File: src/rtl/spi_bus_ctrl_pkg.sv
// spi_bus_ctrl_pkg
//   Shared definitions for the SPI-to-register-bus sequencer:
//   - state_t      : sequencer FSM encoding (IDLE, SPI_RD, SPI_WR, LOC)
//   - RW_BIT       : position of the R/W flag for the default 8-bit address
//   - rw_bit()     : R/W flag position for an arbitrary address width
//   - TO_RD_FILL   : bit pattern replicated into read data of a timed-out access
package spi_bus_ctrl_pkg;

    typedef enum logic [1:0] {
        IDLE   = 2'd0,
        SPI_RD = 2'd1,
        SPI_WR = 2'd2,
        LOC    = 2'd3
    } state_t;

    localparam int SPI_AW_DEFAULT = 8;
    localparam int RW_BIT         = SPI_AW_DEFAULT - 1;

    // A timed-out read returns all ones.
    localparam logic TO_RD_FILL = 1'b1;

    // The R/W flag is always the MSB of the SPI address.
    function automatic int rw_bit(input int aw);
        return aw - 1;
    endfunction

endpackage

File: src/rtl/spi_bus_ctrl_cs_edge_sync.sv
// cs_edge_sync
//   Brings an asynchronous chip-select pad signal into the clk domain through
//   a STAGES-deep flop chain, then compares it against one extra edge register
//   to form single-cycle edge pulses.
// Ports:
//   clk, rst_n : clock, asynchronous active-low reset
//   din        : raw pad input
//   rise       : one-cycle pulse on a synchronized 0->1 transition
//   fall       : one-cycle pulse on a synchronized 1->0 transition
module cs_edge_sync #(
    parameter int STAGES = 2
) (
    input  logic clk,
    input  logic rst_n,
    input  logic din,
    output logic rise,
    output logic fall
);

    logic [STAGES-1:0] sync_reg;
    logic [STAGES-1:0] sync_next;
    logic              edge_reg;

    // Each stage samples the one before it; stage 0 samples the pad.
    generate
        for (genvar gi = 0; gi < STAGES; gi++) begin : g_sync
            if (gi == 0) begin : g_first
                assign sync_next[gi] = din;
            end else begin : g_chain
                assign sync_next[gi] = sync_reg[gi-1];
            end
        end
    endgenerate

    always_ff @(posedge clk or negedge rst_n) begin
        if (!rst_n) begin
            sync_reg <= '0;
            edge_reg <= 1'b0;
        end else begin
            sync_reg <= sync_next;
            edge_reg <= sync_reg[STAGES-1];
        end
    end

    assign rise = sync_reg[STAGES-1] & ~edge_reg;
    assign fall = ~sync_reg[STAGES-1] & edge_reg;

endmodule

File: src/rtl/spi_bus_ctrl.sv
// spi_bus_ctrl
//   Sequences register-bus accesses for a two-chip-select SPI slave and one
//   local FPGA master. The end of the SPI address phase (rising address CS)
//   latches the address; a read address triggers a prefetch so data is ready
//   in spi_din before the data phase, a write is committed after data_end.
//   SPI reads beat SPI writes beat local accesses; a running access is never
//   preempted.
// Optional feature: define SPI_BUS_CTRL_TIMEOUT_EN to add a bus-ack timeout
//   (TO_CYC cycles) that aborts the access, returns all ones for reads and
//   sets the sticky bus_err output.
// Ports:
//   clk, rst_n                    : clock, asynchronous active-low reset
//   spi_cs_addr                   : raw address chip select (pad)
//   spi_addr, spi_dout            : address / data shifted in by the slave
//   data_begin, data_end          : data-CS fall / rise pulses
//   spi_din                       : read data for the slave transmit load
//   rd_late                       : data phase began before prefetch finished
//   loc_req/we/addr/wdata         : local master request (held until loc_done)
//   loc_done, loc_rdata           : local completion pulse and read data
//   bus_req/we/addr/wdata         : registered register-bus request
//   bus_ack, bus_rdata            : single-cycle ack with read data
//   bus_err                       : sticky timeout flag (timeout build only)
module spi_bus_ctrl
    import spi_bus_ctrl_pkg::*;
#(
    parameter int AW     = 8,
    parameter int DW     = 16,
    parameter int TO_CYC = 255
) (
    input  logic          clk,
    input  logic          rst_n,
    input  logic          spi_cs_addr,
    input  logic [AW-1:0] spi_addr,
    input  logic [DW-1:0] spi_dout,
    input  logic          data_begin,
    input  logic          data_end,
    output logic [DW-1:0] spi_din,
    output logic          rd_late,
    input  logic          loc_req,
    input  logic          loc_we,
    input  logic [AW-2:0] loc_addr,
    input  logic [DW-1:0] loc_wdata,
    output logic          loc_done,
    output logic [DW-1:0] loc_rdata,
    output logic          bus_req,
    output logic          bus_we,
    output logic [AW-2:0] bus_addr,
    output logic [DW-1:0] bus_wdata,
    input  logic          bus_ack,
    input  logic [DW-1:0] bus_rdata
`ifdef SPI_BUS_CTRL_TIMEOUT_EN
    ,
    output logic          bus_err
`endif
);

    localparam int RW = rw_bit(AW);

    // ------------------------------------------------------------------
    // Address chip-select edge detection
    // ------------------------------------------------------------------
    logic cs_rise;
    logic cs_fall;
    logic cs_armed_reg;
    logic addr_done;

    cs_edge_sync #(
        .STAGES (2)
    ) u_cs_sync (
        .clk   (clk),
        .rst_n (rst_n),
        .din   (spi_cs_addr),
        .rise  (cs_rise),
        .fall  (cs_fall)
    );

    // The synchronizer resets to 0 while an idle CS pad sits high, which
    // would look like an address-phase end right after reset. Only a rise
    // that follows a seen fall counts as a completed address phase.
    always_ff @(posedge clk or negedge rst_n) begin
        if (!rst_n) begin
            cs_armed_reg <= 1'b0;
        end else if (cs_fall) begin
            cs_armed_reg <= 1'b1;
        end else if (cs_rise) begin
            cs_armed_reg <= 1'b0;
        end
    end

    assign addr_done = cs_rise & cs_armed_reg;

    // ------------------------------------------------------------------
    // State and request registers
    // ------------------------------------------------------------------
    state_t          state_reg;
    state_t          state_next;
    logic [AW-1:0]   addr_q;
    logic [DW-1:0]   wdata_q;
    logic            rd_pend_reg;
    logic            wr_pend_reg;
    logic            bus_req_reg;
    logic            bus_we_reg;
    logic [AW-2:0]   bus_addr_reg;
    logic [DW-1:0]   bus_wdata_reg;
    logic [DW-1:0]   spi_din_reg;
    logic            rd_late_reg;
    logic            loc_done_reg;
    logic [DW-1:0]   loc_rdata_reg;

    // acc_done marks the final cycle of an access (ack or timeout abort);
    // acc_rdata is the read data to capture in that cycle.
    logic            acc_done;
    logic [DW-1:0]   acc_rdata;
    logic            start;

`ifdef SPI_BUS_CTRL_TIMEOUT_EN
    localparam int CW = ($clog2(TO_CYC + 1) > 8) ? $clog2(TO_CYC + 1) : 8;

    logic [CW-1:0] to_cnt_reg;
    logic          to_hit;
    logic          bus_err_reg;

    assign to_hit    = bus_req_reg && !bus_ack && (to_cnt_reg == CW'(TO_CYC - 1));
    assign acc_done  = (state_reg != IDLE) && (bus_ack || to_hit);
    assign acc_rdata = to_hit ? {DW{TO_RD_FILL}} : bus_rdata;

    // Counts request cycles of the current access; zero in its first cycle.
    always_ff @(posedge clk or negedge rst_n) begin
        if (!rst_n) begin
            to_cnt_reg  <= '0;
            bus_err_reg <= 1'b0;
        end else begin
            if (!bus_req_reg || acc_done) begin
                to_cnt_reg <= '0;
            end else begin
                to_cnt_reg <= to_cnt_reg + 1'b1;
            end
            if (to_hit) begin
                bus_err_reg <= 1'b1;
            end
        end
    end

    assign bus_err = bus_err_reg;
`else
    assign acc_done  = (state_reg != IDLE) && bus_ack;
    assign acc_rdata = bus_rdata;
`endif

    // ------------------------------------------------------------------
    // FSM
    // ------------------------------------------------------------------
    always_ff @(posedge clk or negedge rst_n) begin
        if (!rst_n) begin
            state_reg <= IDLE;
        end else begin
            state_reg <= state_next;
        end
    end

    always_comb begin
        state_next = state_reg;
        case (state_reg)
            IDLE: begin
                if (rd_pend_reg) begin
                    state_next = SPI_RD;
                end else if (wr_pend_reg) begin
                    state_next = SPI_WR;
                end else if (loc_req && !loc_done_reg) begin
                    // While loc_done is showing, the master has not yet had
                    // a chance to drop loc_req; starting now would repeat
                    // the access it just completed.
                    state_next = LOC;
                end
            end
            default: begin
                if (acc_done) begin
                    state_next = IDLE;
                end
            end
        endcase
    end

    assign start = (state_reg == IDLE) && (state_next != IDLE);

    // ------------------------------------------------------------------
    // SPI address / data capture and pending flags
    // ------------------------------------------------------------------
    always_ff @(posedge clk or negedge rst_n) begin
        if (!rst_n) begin
            addr_q      <= '0;
            wdata_q     <= '0;
            rd_pend_reg <= 1'b0;
            wr_pend_reg <= 1'b0;
        end else begin
            if (addr_done) begin
                addr_q <= spi_addr;
            end

            // A new address decides the read flag; otherwise a finished
            // prefetch clears it.
            if (addr_done) begin
                rd_pend_reg <= ~spi_addr[RW];
            end else if (state_reg == SPI_RD && acc_done) begin
                rd_pend_reg <= 1'b0;
            end

            if (data_end && addr_q[RW]) begin
                wdata_q     <= spi_dout;
                wr_pend_reg <= 1'b1;
            end else if (state_reg == SPI_WR && acc_done) begin
                wr_pend_reg <= 1'b0;
            end
        end
    end

    // ------------------------------------------------------------------
    // Register-bus request: loaded on leaving IDLE, held until completion
    // ------------------------------------------------------------------
    always_ff @(posedge clk or negedge rst_n) begin
        if (!rst_n) begin
            bus_req_reg   <= 1'b0;
            bus_we_reg    <= 1'b0;
            bus_addr_reg  <= '0;
            bus_wdata_reg <= '0;
        end else if (start) begin
            bus_req_reg   <= 1'b1;
            bus_we_reg    <= (state_next == SPI_WR) || ((state_next == LOC) && loc_we);
            bus_addr_reg  <= (state_next == LOC) ? loc_addr : addr_q[AW-2:0];
            bus_wdata_reg <= (state_next == LOC) ? loc_wdata : wdata_q;
        end else if (acc_done) begin
            bus_req_reg   <= 1'b0;
        end
    end

    // ------------------------------------------------------------------
    // Completion outputs
    // ------------------------------------------------------------------
    always_ff @(posedge clk or negedge rst_n) begin
        if (!rst_n) begin
            spi_din_reg   <= '0;
            rd_late_reg   <= 1'b0;
            loc_done_reg  <= 1'b0;
            loc_rdata_reg <= '0;
        end else begin
            // A late data phase still shifts out the old spi_din; the
            // prefetch keeps running and updates spi_din when it lands.
            rd_late_reg  <= data_begin && (rd_pend_reg || state_reg == SPI_RD);
            loc_done_reg <= (state_reg == LOC) && acc_done;

            if (state_reg == SPI_RD && acc_done) begin
                spi_din_reg <= acc_rdata;
            end
            if (state_reg == LOC && acc_done && !bus_we_reg) begin
                loc_rdata_reg <= acc_rdata;
            end
        end
    end

    assign bus_req   = bus_req_reg;
    assign bus_we    = bus_we_reg;
    assign bus_addr  = bus_addr_reg;
    assign bus_wdata = bus_wdata_reg;
    assign spi_din   = spi_din_reg;
    assign rd_late   = rd_late_reg;
    assign loc_done  = loc_done_reg;
    assign loc_rdata = loc_rdata_reg;

endmodule

File: config.mk
export PLATFORM = ihp-sg13g2
export DESIGN_NAME = spi_bus_ctrl
export DESIGN_NICKNAME = d
export VERILOG_FILES = /design/src/rtl/spi_bus_ctrl_pkg.sv /design/src/rtl/spi_bus_ctrl_cs_edge_sync.sv /design/src/rtl/spi_bus_ctrl.sv
export SDC_FILE = /design/constraint.sdc
export NUM_CORES = 1
export LEC_CHECK = 0
export ABC_AREA = 0
export BUFFER_PORTS_ARGS = -buffer_cell sg13g2_buf_2
export CAP_MARGIN = 20
export CORE_MARGIN = 20
export CORE_UTILIZATION = 36
export CTS_CLUSTER_SIZE = 8
export DETAILED_ROUTE_END_ITERATION = 12
export MAX_ROUTING_LAYER = Metal4
export PLACE_DENSITY = 0.56
export SLEW_MARGIN = 20
export SYNTH_ARGS = -nofsm -noshare
export SYNTH_HDL_FRONTEND = slang
export SYNTH_SLANG_ARGS = --single-unit
File: constraint.sdc
create_clock -name clk -period 1.2 [get_ports clk]
set_input_delay 0.24 -clock clk [delete_from_list [all_inputs] [get_ports clk]]
set_output_delay 0.24 -clock clk [all_outputs]
set_load 0.02 [all_outputs]
File: ihp-sg13g2_excerpts/config.mk
# Some lines of ihp-sg13g2/config.mk
# The design's config.mk overrides what is set with ?=.
export DONT_USE_CELLS += \
sg13g2_lgcp_1 \
sg13g2_sighold \
sg13g2_slgcp_1 \
sg13g2_dfrbp_2
export IO_PLACER_V ?= Metal2
export IO_PLACER_H ?= Metal3
export CORE_MARGIN ?= 17.5
export PLACE_DENSITY ?= 0.65
export MIN_ROUTING_LAYER    ?= Metal2
export MAX_ROUTING_LAYER    ?= Metal5
File: ihp-sg13g2_excerpts/tech.lef
# Some lines of ihp-sg13g2/lef/sg13g2_tech.lef
LAYER Metal1
  TYPE ROUTING ;
  DIRECTION HORIZONTAL ;
  PITCH 0.42 ;
  WIDTH 0.16 ;
END Metal1
LAYER Metal2
  TYPE ROUTING ;
  DIRECTION VERTICAL ;
  PITCH 0.48 ;
  WIDTH 0.20 ;
END Metal2
LAYER Metal3
  TYPE ROUTING ;
  DIRECTION HORIZONTAL ;
  PITCH 0.42 ;
  WIDTH 0.20 ;
END Metal3
LAYER Metal4
  TYPE ROUTING ;
  DIRECTION VERTICAL ;
  PITCH 0.48 ;
  WIDTH 0.20 ;
END Metal4
LAYER Metal5
  TYPE ROUTING ;
  DIRECTION HORIZONTAL ;
  PITCH 0.42 ;
  WIDTH 0.20 ;
END Metal5
# Some lines of ihp-sg13g2/lef/sg13g2_stdcell.lef
SITE CoreSite
  CLASS CORE ;
  SIZE 0.48 BY 3.78 ;
END CoreSite
File: ihp-sg13g2_excerpts/setRC.tcl
# Some lines of ihp-sg13g2/setRC.tcl
# Resistance in kohm and capacitance in pF, per um of wire. Final timing uses extracted values instead.
set_layer_rc -layer Metal2 -resistance 2.53519E-03 -capacitance 1.69121E-04
set_layer_rc -layer Metal3 -resistance 1.54329E-03 -capacitance 1.82832E-04
set_layer_rc -layer Metal4 -resistance 6.31424E-04 -capacitance 1.66454E-04
set_layer_rc -layer Metal5 -resistance 6.84051E-04 -capacitance 8.57431E-05
set_wire_rc -signal -resistance 2.07259E-03 -capacitance 1.73072E-04
set_wire_rc -clock -resistance 2.48603E-03 -capacitance 1.44812E-04
File: ihp-sg13g2_excerpts/cells.lib
/* An excerpt, not the whole library; the values are those that the flow read. Cells: for some kinds
   of gate, the type with the most instances after synthesis of run 1. It also covers part of the
   worst setup path after synthesis of run 1. Delay tables are given for some arcs of that path. The
   other tables are samples, cut to their first index points. Other cells, attributes and tables are
   omitted. */
/* ihp-sg13g2/lib/sg13g2_stdcell_typ_1p20V_25C.lib */
library (sg13g2_stdcell_typ_1p20V_25C) {
  delay_model : table_lookup;
  capacitive_load_unit (1,pf);
  leakage_power_unit : "1pW";
  time_unit : "1ns";
  voltage_unit : "1V";
  nom_temperature : 25;
  nom_voltage : 1.2;
  operating_conditions (sg13g2_stdcell_typ_1p20V_25C) {
    process : 1;
    temperature : 25;
    voltage : 1.2;
  }
  lu_table_template (TIMING_DELAY_7x7ds1) {
    variable_1 : input_net_transition;
    variable_2 : total_output_net_capacitance;
  }
  power_lut_template (passive_POWER_7x1ds1) {
    variable_1 : input_transition_time;
  }
  cell (sg13g2_and2_1) {
    area : 9.072;
    cell_leakage_power : 137.61;
    pin (X) {
      direction : "output";
      function : "(A*B)";
    }
    pin (A) {
      direction : "input";
      capacitance : 0.00254256;
    }
    pin (B) {
      direction : "input";
      capacitance : 0.00253612;
    }
  }
  cell (sg13g2_dfrbpq_1) {
    area : 48.9888;
    cell_leakage_power : 510.516;
    pin (Q) {
      direction : "output";
      function : "IQ";
    }
    pin (CLK) {
      direction : "input";
      capacitance : 0.00276968;
      internal_power () {
        rise_power (passive_POWER_7x1ds1) {
          index_1 ("0.0186, 0.0966");
          values ( \
            "0.0110468, 0.0106605" \
          );
        }
      }
    }
    pin (D) {
      direction : "input";
      capacitance : 0.00141962;
    }
    pin (RESET_B) {
      direction : "input";
      capacitance : 0.00508666;
    }
    ff (IQ,IQN) {
      clear : "RESET_B'";
      clocked_on : "CLK";
      next_state : "D";
    }
  }
  cell (sg13g2_inv_1) {
    area : 5.4432;
    cell_leakage_power : 63.0032;
    pin (Y) {
      direction : "output";
      function : "!(A)";
    }
    pin (A) {
      direction : "input";
      capacitance : 0.00286745;
    }
  }
  cell (sg13g2_mux2_1) {
    area : 18.144;
    cell_leakage_power : 246.339;
    pin (X) {
      direction : "output";
      function : "(!S*A0)+(S*A1)";
    }
    pin (A0) {
      direction : "input";
      capacitance : 0.00278055;
    }
    pin (A1) {
      direction : "input";
      capacitance : 0.00288461;
    }
    pin (S) {
      direction : "input";
      capacitance : 0.00505031;
    }
  }
  cell (sg13g2_nand2b_2) {
    area : 14.5152;
    pin (Y) {
      direction : "output";
      function : "!(!A_N*B)";
      timing () {
        related_pin : "A_N";
        timing_sense : positive_unate;
        timing_type : combinational;
        cell_fall (TIMING_DELAY_7x7ds1) {
          index_1 ("0.0186, 0.0966, 0.174, 0.3294, 0.6408, 1.263, 2.5074");
          index_2 ("0.001, 0.0468, 0.078, 0.1296, 0.216, 0.36, 0.6");
          values ( \
            "0.0842136, 0.188233, 0.254974, 0.364938, 0.548765, 0.855287, 1.36588", \
            "0.122387, 0.226631, 0.293458, 0.40356, 0.587554, 0.894106, 1.40512", \
            "0.148539, 0.254066, 0.320917, 0.431082, 0.615266, 0.92166, 1.43262", \
            "0.18721, 0.295218, 0.362141, 0.472347, 0.656424, 0.963047, 1.47398", \
            "0.240283, 0.354225, 0.421262, 0.53126, 0.715459, 1.02227, 1.53309", \
            "0.305728, 0.43165, 0.497936, 0.608675, 0.79228, 1.09934, 1.60973", \
            "0.386684, 0.53154, 0.601177, 0.71073, 0.894434, 1.20021, 1.71059" \
          );
        }
      }
    }
    pin (A_N) {
      direction : "input";
      capacitance : 0.00219968;
    }
    pin (B) {
      direction : "input";
      capacitance : 0.00561566;
    }
  }
  cell (sg13g2_nor4_2) {
    area : 21.7728;
    pin (Y) {
      direction : "output";
      function : "!(A+B+C+D)";
      timing () {
        related_pin : "C";
        timing_sense : negative_unate;
        timing_type : combinational;
        cell_rise (TIMING_DELAY_7x7ds1) {
          index_1 ("0.0186, 0.0966, 0.174, 0.3294, 0.6408, 1.263, 2.5074");
          index_2 ("0.001, 0.0468, 0.078, 0.1296, 0.216, 0.36, 0.6");
          values ( \
            "0.0914896, 0.366506, 0.550948, 0.855455, 1.36546, 2.2153, 3.6316", \
            "0.115165, 0.392629, 0.577629, 0.883228, 1.39341, 2.24354, 3.6603", \
            "0.13108, 0.416917, 0.602156, 0.908036, 1.41844, 2.26848, 3.6865", \
            "0.153907, 0.466131, 0.653109, 0.959166, 1.47017, 2.32141, 3.73868", \
            "0.184139, 0.555214, 0.753106, 1.06475, 1.57717, 2.42881, 3.84633", \
            "0.230443, 0.693614, 0.92144, 1.25852, 1.78741, 2.64101, 4.05772", \
            "0.308915, 0.898428, 1.17894, 1.57503, 2.16212, 3.05847, 4.48963" \
          );
        }
      }
    }
    pin (A) {
      direction : "input";
      capacitance : 0.00575888;
    }
    pin (B) {
      direction : "input";
      capacitance : 0.00571716;
    }
    pin (C) {
      direction : "input";
      capacitance : 0.00567206;
    }
    pin (D) {
      direction : "input";
      capacitance : 0.00553397;
    }
  }
  cell (sg13g2_o21ai_1) {
    area : 9.072;
    cell_leakage_power : 126.64;
    pin (Y) {
      direction : "output";
      function : "!((A1+A2)*B1)";
    }
    pin (A1) {
      direction : "input";
      capacitance : 0.00337155;
    }
    pin (A2) {
      direction : "input";
      capacitance : 0.0033406;
    }
    pin (B1) {
      direction : "input";
      capacitance : 0.00320963;
    }
  }
}
The excerpt's cells in the synthesized netlist of run 1
{ "synth_cell_usage": {"columns": ["cell_type", "count", "area_um2"], "rows": [
  ["dfrbpq_1", 91, 4458.0],
  ["mux2_1", 56, 1016.1],
  ["o21ai_1", 30, 272.2],
  ["inv_1", 28, 152.4],
  ["and2_1", 25, 226.8],
  ["nor4_2", 1, 21.8],
  ["nand2b_2", 1, 14.5],
  ["other types (17)", 93, 909.9],
  ["total", 325, 7071.6]
]} }

Cell delays on the worst setup path before layout of run 1
OpenSTA, ideal clock, no wires.
{ "synth_launch": {"path_kind": "flip-flop to flip-flop", "launch_clock_arrival_ns": 0.0000} }
{ "synth_arcs": {"columns": ["cell_type", "pins", "edge_in_out", "in_slew_ns", "load_cap_pF", "cell_delay_ns", "out_arrival_ns"], "rows": [
  ["dfrbpq_1", "CLK->Q", "rise->fall", 0.0000, 0.0250, 0.2037, 0.2037],
  ["nand2b_2", "A_N->Y", "fall->fall", 0.0835, 0.0084, 0.1328, 0.3364],
  ["nor4_2", "C->Y", "fall->rise", 0.0417, 0.0278, 0.2599, 0.5964],
  ["buf_8", "A->X", "rise->rise", 0.2903, 0.0346, 0.1592, 0.7556],
  ["o21ai_1", "A1->Y", "rise->fall", 0.0426, 0.0029, 0.0629, 0.8185],
  ["a22oi_1", "B1->Y", "fall->rise", 0.0399, 0.0014, 0.0678, 0.8863]
]} }
{ "synth_capture": {"arrival_time_ns": 0.8863, "required_time_ns": 1.0727, "path_slack_ns": 0.1864} }

==> out/results.ini, run 1 <==
[outcome]
status = finished, violations left
violations = fanout limit

[clocking]
cts_buffers = 17
h-tree-depth = 4
max-clock-path-buffers = 2
cts_tree = done
clock_sinks = 91
cts_setup_buffers = 0
cts_root_buffer = buf_8
path_clk_slew_ns = 0.03
clock_latency_ns = 0.30
hold_buffers = 0

[logic_synthesis]
synth_top_area_share_pct = 63.0
syn_area_per_cell_um2 = 21.8
syn-cell-area_mm2 = 0.00707
syn_nets = 396
syn_inst = 325
netlist_top_cells_count = 91 x dfrbpq_1, 56 x mux2_1, 30 x o21ai_1
synth_warnings = 1
synth_area_leader_cell = dfrbpq_1
yosysMostFrequentCell = dfrbpq_1
yosysUniqueCellTypes = 24
synthFlopType = dfrbpq_1
synth-seq-cells = 91
ys_seq_area_share_pct = 63.0
yosys-top-cells-area = dfrbpq_1 63%, mux2_1 14%, o21ai_1 3.8%

[pwr]
total_power_uw = 12500
leakage_uw = 0.666
vdd_drop_max_uv = 11900
power.density_mw_per_mm2 = 1330

[sta]
fanout_violations = 1
finClkSkew_ns = 0.00428
fin_crit_sh_pct = 92.0
rsz0062_at_grt = false
drv_slew = 0
worst_pin_slew_ns = 0.236
hold_viol = 0
fmax_mhz = 906
final.min_clock_period_ns = 1.10
relSlewSlack_pct = 90.6
final-setup-viol-count = 0
setup_tns_ns = 0

[floorplanning]
die-area_mm2 = 0.0325
core_mm2 = 0.0190
die_w_um = 180
io-pin-count = 130
tap_cells = 0
die_h_um = 180
initial_core_util_pct = 37.2
std_cell_rows = 36

[drt]
drc = 0
routedWlPerCell_um = 29.4
drtAntennaViolNets = 0
vias = 2871
vias_per_cell = 5.59
drtIter0Drc = 62
drt-pass1-iter-count = 4
drt_wl_total_mm = 15.1

[critical_path]
r2r_start = state_reg[1]
critPathLaunchType = register
crit_fanout = 8
regToRegEndpoint = bus_wdata[3]
worstPathRequired_ns = 1.37
worstSetupEndpointType = register
r2r_slack_ns = 0.1
criticalPathCategory = reg -> reg
cp.arrival_ns = 1.27
reg2regPathDepth = 6

[placement]
io_buffers = 129
dp_hpwl_mm = 12.3
globalplace.congestion = 0.714

[grt]
use_metal2_pct = 14.3
grt_pass1_wl_mm = 23.3
metal4_usage_pct = 0
grt_pass1_vias = 3373
busiest_layer = Metal2
overflow = 0
grt_start_max_net_pins = 17
antenna_found_initial = 0
metal3_usage_pct = 11.8
grt.total_usage_pct = 8.95

[flow_run]
maxCapViolCount = 0

[min_path]
hp-start = spi_cs_addr
hold_path_end = u_cs_sync.sync_reg[0]
holdPathStages = 1
hp-class = in -> reg

[layout]
num_antenna_cells = 0
area_growth_pct = 32.4
nets = 582
drive_gt1_share_pct = 34.0

-- stage by stage --
| stage | setup slack, ns | instance area (um2) | hold WS, ns | instances | utilization (%) |
|---|---|---|---|---|---|
| 6_report | 0.0961 | 9370 | 0.0332 | 514 | 49.3 |
| 5_1_grt | 0.00636 | 9370 | 0.00975 | 514 | 49.3 |
| 4_1_cts | 0.0578 | 9360 | 0.0211 | 514 | 49.2 |
| 3_5_place_dp | 0.0669 | 8580 | 0.186 | 492 | 45.1 |
| 3_3_place_gp | 0.0751 | 8580 | 0.187 | 492 | 45.1 |
| 2_1_floorplan | 0.186 | 7070 | 0.184 | 325 | - |
-- per-layer routing --
| layer | vias up | wire (um) |
|---|---|---|
| Metal5 | - | 0 |
| Metal1 | 1573 | - |
| Metal4 | 0 | 74 |
| Metal3 | 14 | 7760 |
| Metal2 | 1284 | 7280 |
-- cells in the final DEF, fill, tap and decap left out, types with 2 or more instances in the layout --
cell / count
dfrbpq_1: 91
buf_2: 144
nand3_1: 2
inv_1: 33
nor3_1: 3
buf_4: 7
nor2_1: 3
nand2_1: 3
nor2b_1: 3
a21oi_1: 24
mux2_1: 56
buf_8: 4
nand3b_1: 2
buf_1: 36
o21ai_1: 30
a22oi_1: 24
buf_16: 16
and2_1: 25
-- worst max-delay path, stage by stage, from the launching register on --
cell,delay [ns]
dfrbpq_1,0.25
inv_1,0.09
nor3_1,0.15
buf_4,0.17
buf_2,0.15
o21ai_1,0.08
a22oi_1,0.09
-- kinds of logic after synthesis --
| family | after synthesis | share of synthesized area (%) |
|---|---|---|
| compound gates | 79 | 10.8 |
| simple gates | 48 | 6.44 |
| buf+inv | 51 | 5.36 |
| flops | 91 | 63.0 |
| mux | 56 | 14.4 |
-- cell type report --
class                           instances  area [um2]
Clock buffer                           17         749
Clock inverter                          5        27.2
Fill cell                            1116        9640
Inverter                               28         152
Multi-Input combinational cell        183        2240
Sequential cell                        91        4460
Timing Repair Buffer                  190        1740
-- worst max-delay path by stage --
stage,startpoint,end,slack [ns]
4_1_cts,state_reg[0],spi_din[14],0.06
3_3_place_gp,bus_ack,bus_wdata[14],0.08
5_1_grt,state_reg[1],bus_wdata[3],0.006
2_1_floorplan,loc_done,bus_addr[0],0.19
6_report,state_reg[1],bus_wdata[3],0.1
3_5_place_dp,state_reg[0],spi_din[14],0.07
-- timing repair --
action	CTS	global route
endpoints found under the hold margin	0	0
endpoints found under the setup margin	0	17
gates resized for setup	0	2
-- report_power, final --
group	internal (uW)	switching, uW
Sequential	5810	430
Combinational	1580	1700
Clock	2010	917
(Power assumes the default switching activity.)
==> run 2: changes to the inputs <==
--- a/config.mk
+++ b/config.mk
@@ -6,14 +6,13 @@
 export NUM_CORES = 1
 export LEC_CHECK = 0
 export ABC_AREA = 0
-export BUFFER_PORTS_ARGS = -buffer_cell sg13g2_buf_2
-export CAP_MARGIN = 20
 export CORE_MARGIN = 20
 export CORE_UTILIZATION = 36
 export CTS_CLUSTER_SIZE = 8
 export DETAILED_ROUTE_END_ITERATION = 12
+export DONT_BUFFER_PORTS = 1
 export MAX_ROUTING_LAYER = Metal4
-export PLACE_DENSITY = 0.56
+export PLACE_DENSITY = 0.48
 export SLEW_MARGIN = 20
 export SYNTH_ARGS = -nofsm -noshare
 export SYNTH_HDL_FRONTEND = slang
==> run 2 against run 1 <==
Compared with the run above: highest routed layer unchanged; first-iteration DRC count up 97%; critical endpoint is now bus_wdata[5]; clock-buffer cell count stayed put; hold slack lost 0.0069 ns; the run still ends with fanout limit unresolved.
==> out/results.ini, run 2 (same netlist as run 1, synthesis figures left out) <==
[critical_path]
slowest_delay_ns = 0.25
reg2regPathDepth = 6
cp_slowest_cell = dfrbpq_1
crit_path_cell_trace = inv_1 -> nor3_2 -> buf_2 -> buf_2 -> o21ai_1 -> a22oi_1
cp.arrival_ns = 1.27
crit_fanout = 8
worstPathRequired_ns = 1.37
criticalPathCategory = reg -> reg
critPathLaunchType = register
worstSetupEndpointType = register
path_common_cell = buf_2

[placement]
post-place-ws_ns = 0.0384
globalplace.congestion = 0.698
dp_hpwl_mm = 10.8
io_buffers = 0
post_dp_cell_area_mm2 = 0.00717
place_inst = 338

[drt]
vias = 2413
drt_wl_total_mm = 14.4
drtIter0Drc = 122
drc = 0
routedWlPerCell_um = 39.6
drtAntennaViolNets = 0
drt-pass1-iter-count = 4
vias_per_cell = 6.63

[floorplanning]
tap_cells = 0
die_h_um = 180
die_w_um = 180
die-area_mm2 = 0.0325
initial_core_util_pct = 37.2
core_mm2 = 0.0190
std_cell_rows = 36
io-pin-count = 130

[pwr]
pwr-share-comb_pct = 15.7
total_power_uw = 11700
swShare_pct = 24.5
vdd_drop_max_uv = 11600
internal-power_uw = 8840
power_frac_seq_pct = 59.2
power.density_mw_per_mm2 = 1460
switching_power_uw = 2870
p_clk_share_pct = 25.1
leakage_uw = 0.744

[sta]
relSlewSlack_pct = 89.3
fin_crit_sh_pct = 92.1
setup_ws_ns = 0.0954
hold_viol = 0
fanout_violations = 1
final.min_clock_period_ns = 1.10
worst_pin_slew_ns = 0.268
finClkSkew_ns = 0.00481
final-setup-viol-count = 0
fmax_mhz = 905
setup_tns_ns = 0
rsz0062_at_grt = false
drv_slew = 0

[layout]
area_growth_pct = 13.3
fillers = 1117
final_cell_mix = 91 x dfrbpq_1, 56 x mux2_1, 33 x inv_1
fin_cells = 364
nets = 432
drive_gt1_share_pct = 10.4
layout_commonest_cell = dfrbpq_1
num_antenna_cells = 0
post-route-cell-area_mm2 = 0.00802

[clocking]
h-tree-depth = 4
path_clk_slew_ns = 0.03
clock_latency_ns = 0.30
cts_buffers = 17
cts_root_buffer = buf_8
cts_tree = done
clock_sinks = 91
max-clock-path-buffers = 2

[grt]
grt_start_max_net_pins = 92
antenna_found_initial = 0
grt.total_usage_pct = 8.49
grt_pass1_wl_mm = 21.3
overflow = 0
grt_pass1_vias = 2703

[outcome]
status = finished, violations left
violations = fanout limit

[flow_run]
maxCapViolCount = 0

[min_path]
hp-class = in -> reg
holdPathStages = 1

[run 2: area by class of cell]
cell class	instances	area (um2)	area share (%)
clock inverter	5	27.2	0.340
inverter	28	152	1.90
sequential	91	4460	55.6
timing repair buffer	40	379	4.73
multi-input combinational	183	2250	28.1
clock buffer	17	749	9.35
[run 2: metrics by stage]
stage | util (%) | hold slack [ns]
2_1_floorplan | - | 0.184
4_1_cts | 41.9 | 0.0116
3_5_place_dp | 37.7 | 0.189
6_report | 42.2 | 0.0263
3_3_place_gp | 37.7 | 0.187
5_1_grt | 42.2 | 0.0104
[run 2: critical path, delay by kind of cell (launching register included)]
family | cells | cell delay, ns
buffers and inverters | 3 | 0.41
and+or+nand+nor | 1 | 0.14
DFF | 1 | 0.25
AOI/OAI and AO/OA | 2 | 0.17
[run 2: repair_timing]
item / 4_1_cts / 5_1_grt
setup buffers: 0 / 3
setup endpoints to repair: 0 / 22
hold endpoints to repair: 1 / 0
gates resized for setup: 0 / 3
hold buffers: 1 / 0
[run 2: worst paths after layout]
path,from,endpoint,slack [ns]
worst max-delay path,state_reg[1],bus_wdata[5],0.1
min in group asynchronous,rst_n,bus_wdata[3],0.05
worst min register to register,u_cs_sync.sync_reg[0],u_cs_sync.sync_reg[1],0.19
max in group asynchronous,rst_n,spi_din[4],1.10
worst min-delay path,bus_ack,state_reg[1],0.03
worst max register to register,state_reg[1],bus_wdata[5],0.1
[run 2: per-layer routing]
layer / wire length, um / global-route usage, % / vias to the layer above
Metal2: 7670 / 14.8 / 1121
Metal3: 6740 / 10.1 / 8
Metal5: 0 / - / -
Metal4: 19 / 0 / 0
Metal1: - / - / 1284
[run 2: power groups by stage]
stage                     Clock, uW  Sequential [uW]  Combinational [uW]
after global placement            0             7010                1810
after global routing           3130             7060                2060
after detailed placement          0             7000                1850
after floorplan                   0             6720                1460
final                          2940             6930                1840
after CTS                      3010             6990                1840
==> run 3: changes to the inputs <==
--- a/config.mk
+++ b/config.mk
@@ -11,8 +11,8 @@
 export CTS_CLUSTER_SIZE = 8
 export DETAILED_ROUTE_END_ITERATION = 12
 export DONT_BUFFER_PORTS = 1
+export GPL_ROUTABILITY_DRIVEN = 0
 export MAX_ROUTING_LAYER = Metal4
-export PLACE_DENSITY = 0.48
 export SLEW_MARGIN = 20
 export SYNTH_ARGS = -nofsm -noshare
 export SYNTH_HDL_FRONTEND = slang
==> constraint.sdc (replaced) <==
create_clock -name clk -period 1.4 [get_ports clk]
set_input_delay 0.28 -clock clk [delete_from_list [all_inputs] [get_ports clk]]
set_output_delay 0.28 -clock clk [all_outputs]
set_load 0.02 [all_outputs]
==> run 3 against run 2 <==
Compared with the run above: the flow still finishes with violations (fanout limit); first-iteration DRC count increased by 69%; power is 15% lower; sequential share of layout area up 0.48 points; fmax shrank 8.9%; clock skew grew 0.00069 ns; clock power shrank 15%; cell count up 0.27%; wire length shrank 3.0%; register-to-register slack gained 0.09 ns.
==> out/results.ini, run 3 (same netlist as run 1, synthesis figures left out) <==
[outcome]
status = finished, violations left
violations = fanout limit

[sta]
fin_crit_sh_pct = 86.6
hold_viol = 0
fanout_violations = 1
fmax_mhz = 825
drv_slew = 0
rsz0062_at_grt = false
worst_pin_slew_ns = 0.298
final-setup-viol-count = 0
relSlewSlack_pct = 88.1
setup_ws_ns = 0.188
final.min_clock_period_ns = 1.21
finClkSkew_ns = 0.00550
setup_tns_ns = 0

[placement]
post-place-ws_ns = 0.180
dp_hpwl_mm = 10.8
post_dp_cell_area_mm2 = 0.00715
place_inst = 342
io_buffers = 0

[flow_run]
maxCapViolCount = 0

[clocking]
clock_latency_ns = 0.30
h-tree-depth = 4
path_clk_slew_ns = 0.03
clock_sinks = 91
cts_resized = 0
cts_buffers = 17
cts_tree = done
cts_root_buffer = buf_8
cts_setup_buffers = 0
max-clock-path-buffers = 2

[drt]
top_layer = Metal4
wl_metal4_um = 212
wl_metal2_mm = 6.75
drtIter0Drc = 206
drc = 0
vias = 2467
drt-pass1-iter-count = 4
metal3WireLength_mm = 7.05
routedWlPerCell_um = 38.4
drt_wl_total_mm = 14.0
vias_per_cell = 6.76
drtAntennaViolNets = 0

[critical_path]
worst-path-buf-inv = 4
cp_slowest_cell = dfrbpq_1
cp.arrival_ns = 1.37
path_common_cell = buf_1
crit_path_cell_trace = buf_1 -> inv_1 -> nor3_1 -> buf_2 -> buf_1 -> o21ai_1 -> a22oi_1
reg2regPathDepth = 7
cp_num_cells = 7
critPathLaunchType = register
crit_fanout = 8
cp_top_family = buffers and inverters
worstSetupEndpointType = register
slowest_delay_ns = 0.25
criticalPathCategory = reg -> reg
worstPathRequired_ns = 1.56

[layout]
area_growth_pct = 12.4
final_cell_mix = 91 x dfrbpq_1, 56 x mux2_1, 33 x inv_1, 33 x buf_1, 30 x o21ai_1
utilization_pct = 41.8
drive_gt1_share_pct = 7.40
post-route-cell-area_mm2 = 0.00795
layout_commonest_cell = dfrbpq_1
nets = 433
fin_cells = 365
num_antenna_cells = 0

[grt]
grt_pass1_vias = 2614
antenna_found_initial = 0
overflow = 0
grt.total_usage_pct = 8.10
grt_pass1_wl_mm = 20.3
grt_start_max_net_pins = 92

[floorplanning]
tap_cells = 0
die_w_um = 180
die-area_mm2 = 0.0325
io-pin-count = 130
initial_core_util_pct = 37.2
std_cell_rows = 36
die_h_um = 180
core_mm2 = 0.0190

[min_path]
holdPathStages = 1
hp-class = in -> reg

[pwr]
vdd_drop_max_uv = 10900
leakage_uw = 0.751
power.density_mw_per_mm2 = 1260

-- run 3: cell types whose count changed in the layout (fill, tap and decap cells not counted) --
cell | previous run | this run
buf_1 | 23 | 33
nor3_1 | 1 | 3
buf_2 | 10 | 6
buf_4 | 4 | 1
buf_8 | 3 | 1
nor3_2 | 2 | 0
-- run 3: per-layer routing --
metal,global-route usage [%],vias up
Metal1,-,1270
Metal4,0,0
Metal3,10.3,49
Metal5,-,-
Metal2,13.3,1148
-- run 3: path summary, 6_finish.rpt --
path                                         end  slack [ns]                   from
min                                  rd_pend_reg        0.06            spi_addr[7]
max in group asynchronous            wdata_q[11]        1.24                  rst_n
min in group asynchronous             spi_din[7]        0.09                  rst_n
max reg2reg                         bus_wdata[3]        0.19           state_reg[0]
min reg2reg                u_cs_sync.sync_reg[1]        0.19  u_cs_sync.sync_reg[0]
max                                 bus_wdata[3]        0.19           state_reg[0]
-- run 3: through the flow --
stage,power (uW),hold WS (ns)
after floorplan,7010,0.184
after global placement,7500,0.186
after detailed placement,7550,0.187
after CTS,10100,0.000286
after global routing,10400,0.0424
final,10000,0.0630
-- run 3: final cells by class --
type / instances / area (um2)
inverters: 28 / 152
fillers: 1093 / 11100
flip-flops and latches: 91 / 4460
clock inverters: 5 / 27.2
repair buffers: 41 / 325
clock buffers: 17 / 749
multi-input cells: 183 / 2240
-- run 3: what timing repair did --
action                     CTS  global route
hold buffers                 0             1
hold endpoints to repair     0             1
setup endpoints to repair    0             0
-- run 3: report_power, final --
| group | switching (uW) | internal [uW] |
|---|---|---|
| registers | 981 | 4990 |
| clock network | 790 | 1720 |
| logic | 697 | 823 |
-- run 3: worst reg2reg max path: cells and delay by family (launching register included) --
kind                   cells  stage delay, ns
flip-flops                 1            0.25
AO/OA/AOI/OAI              2            0.20
AND/OR/NAND/NOR            1            0.12
buffers and inverters      4            0.52
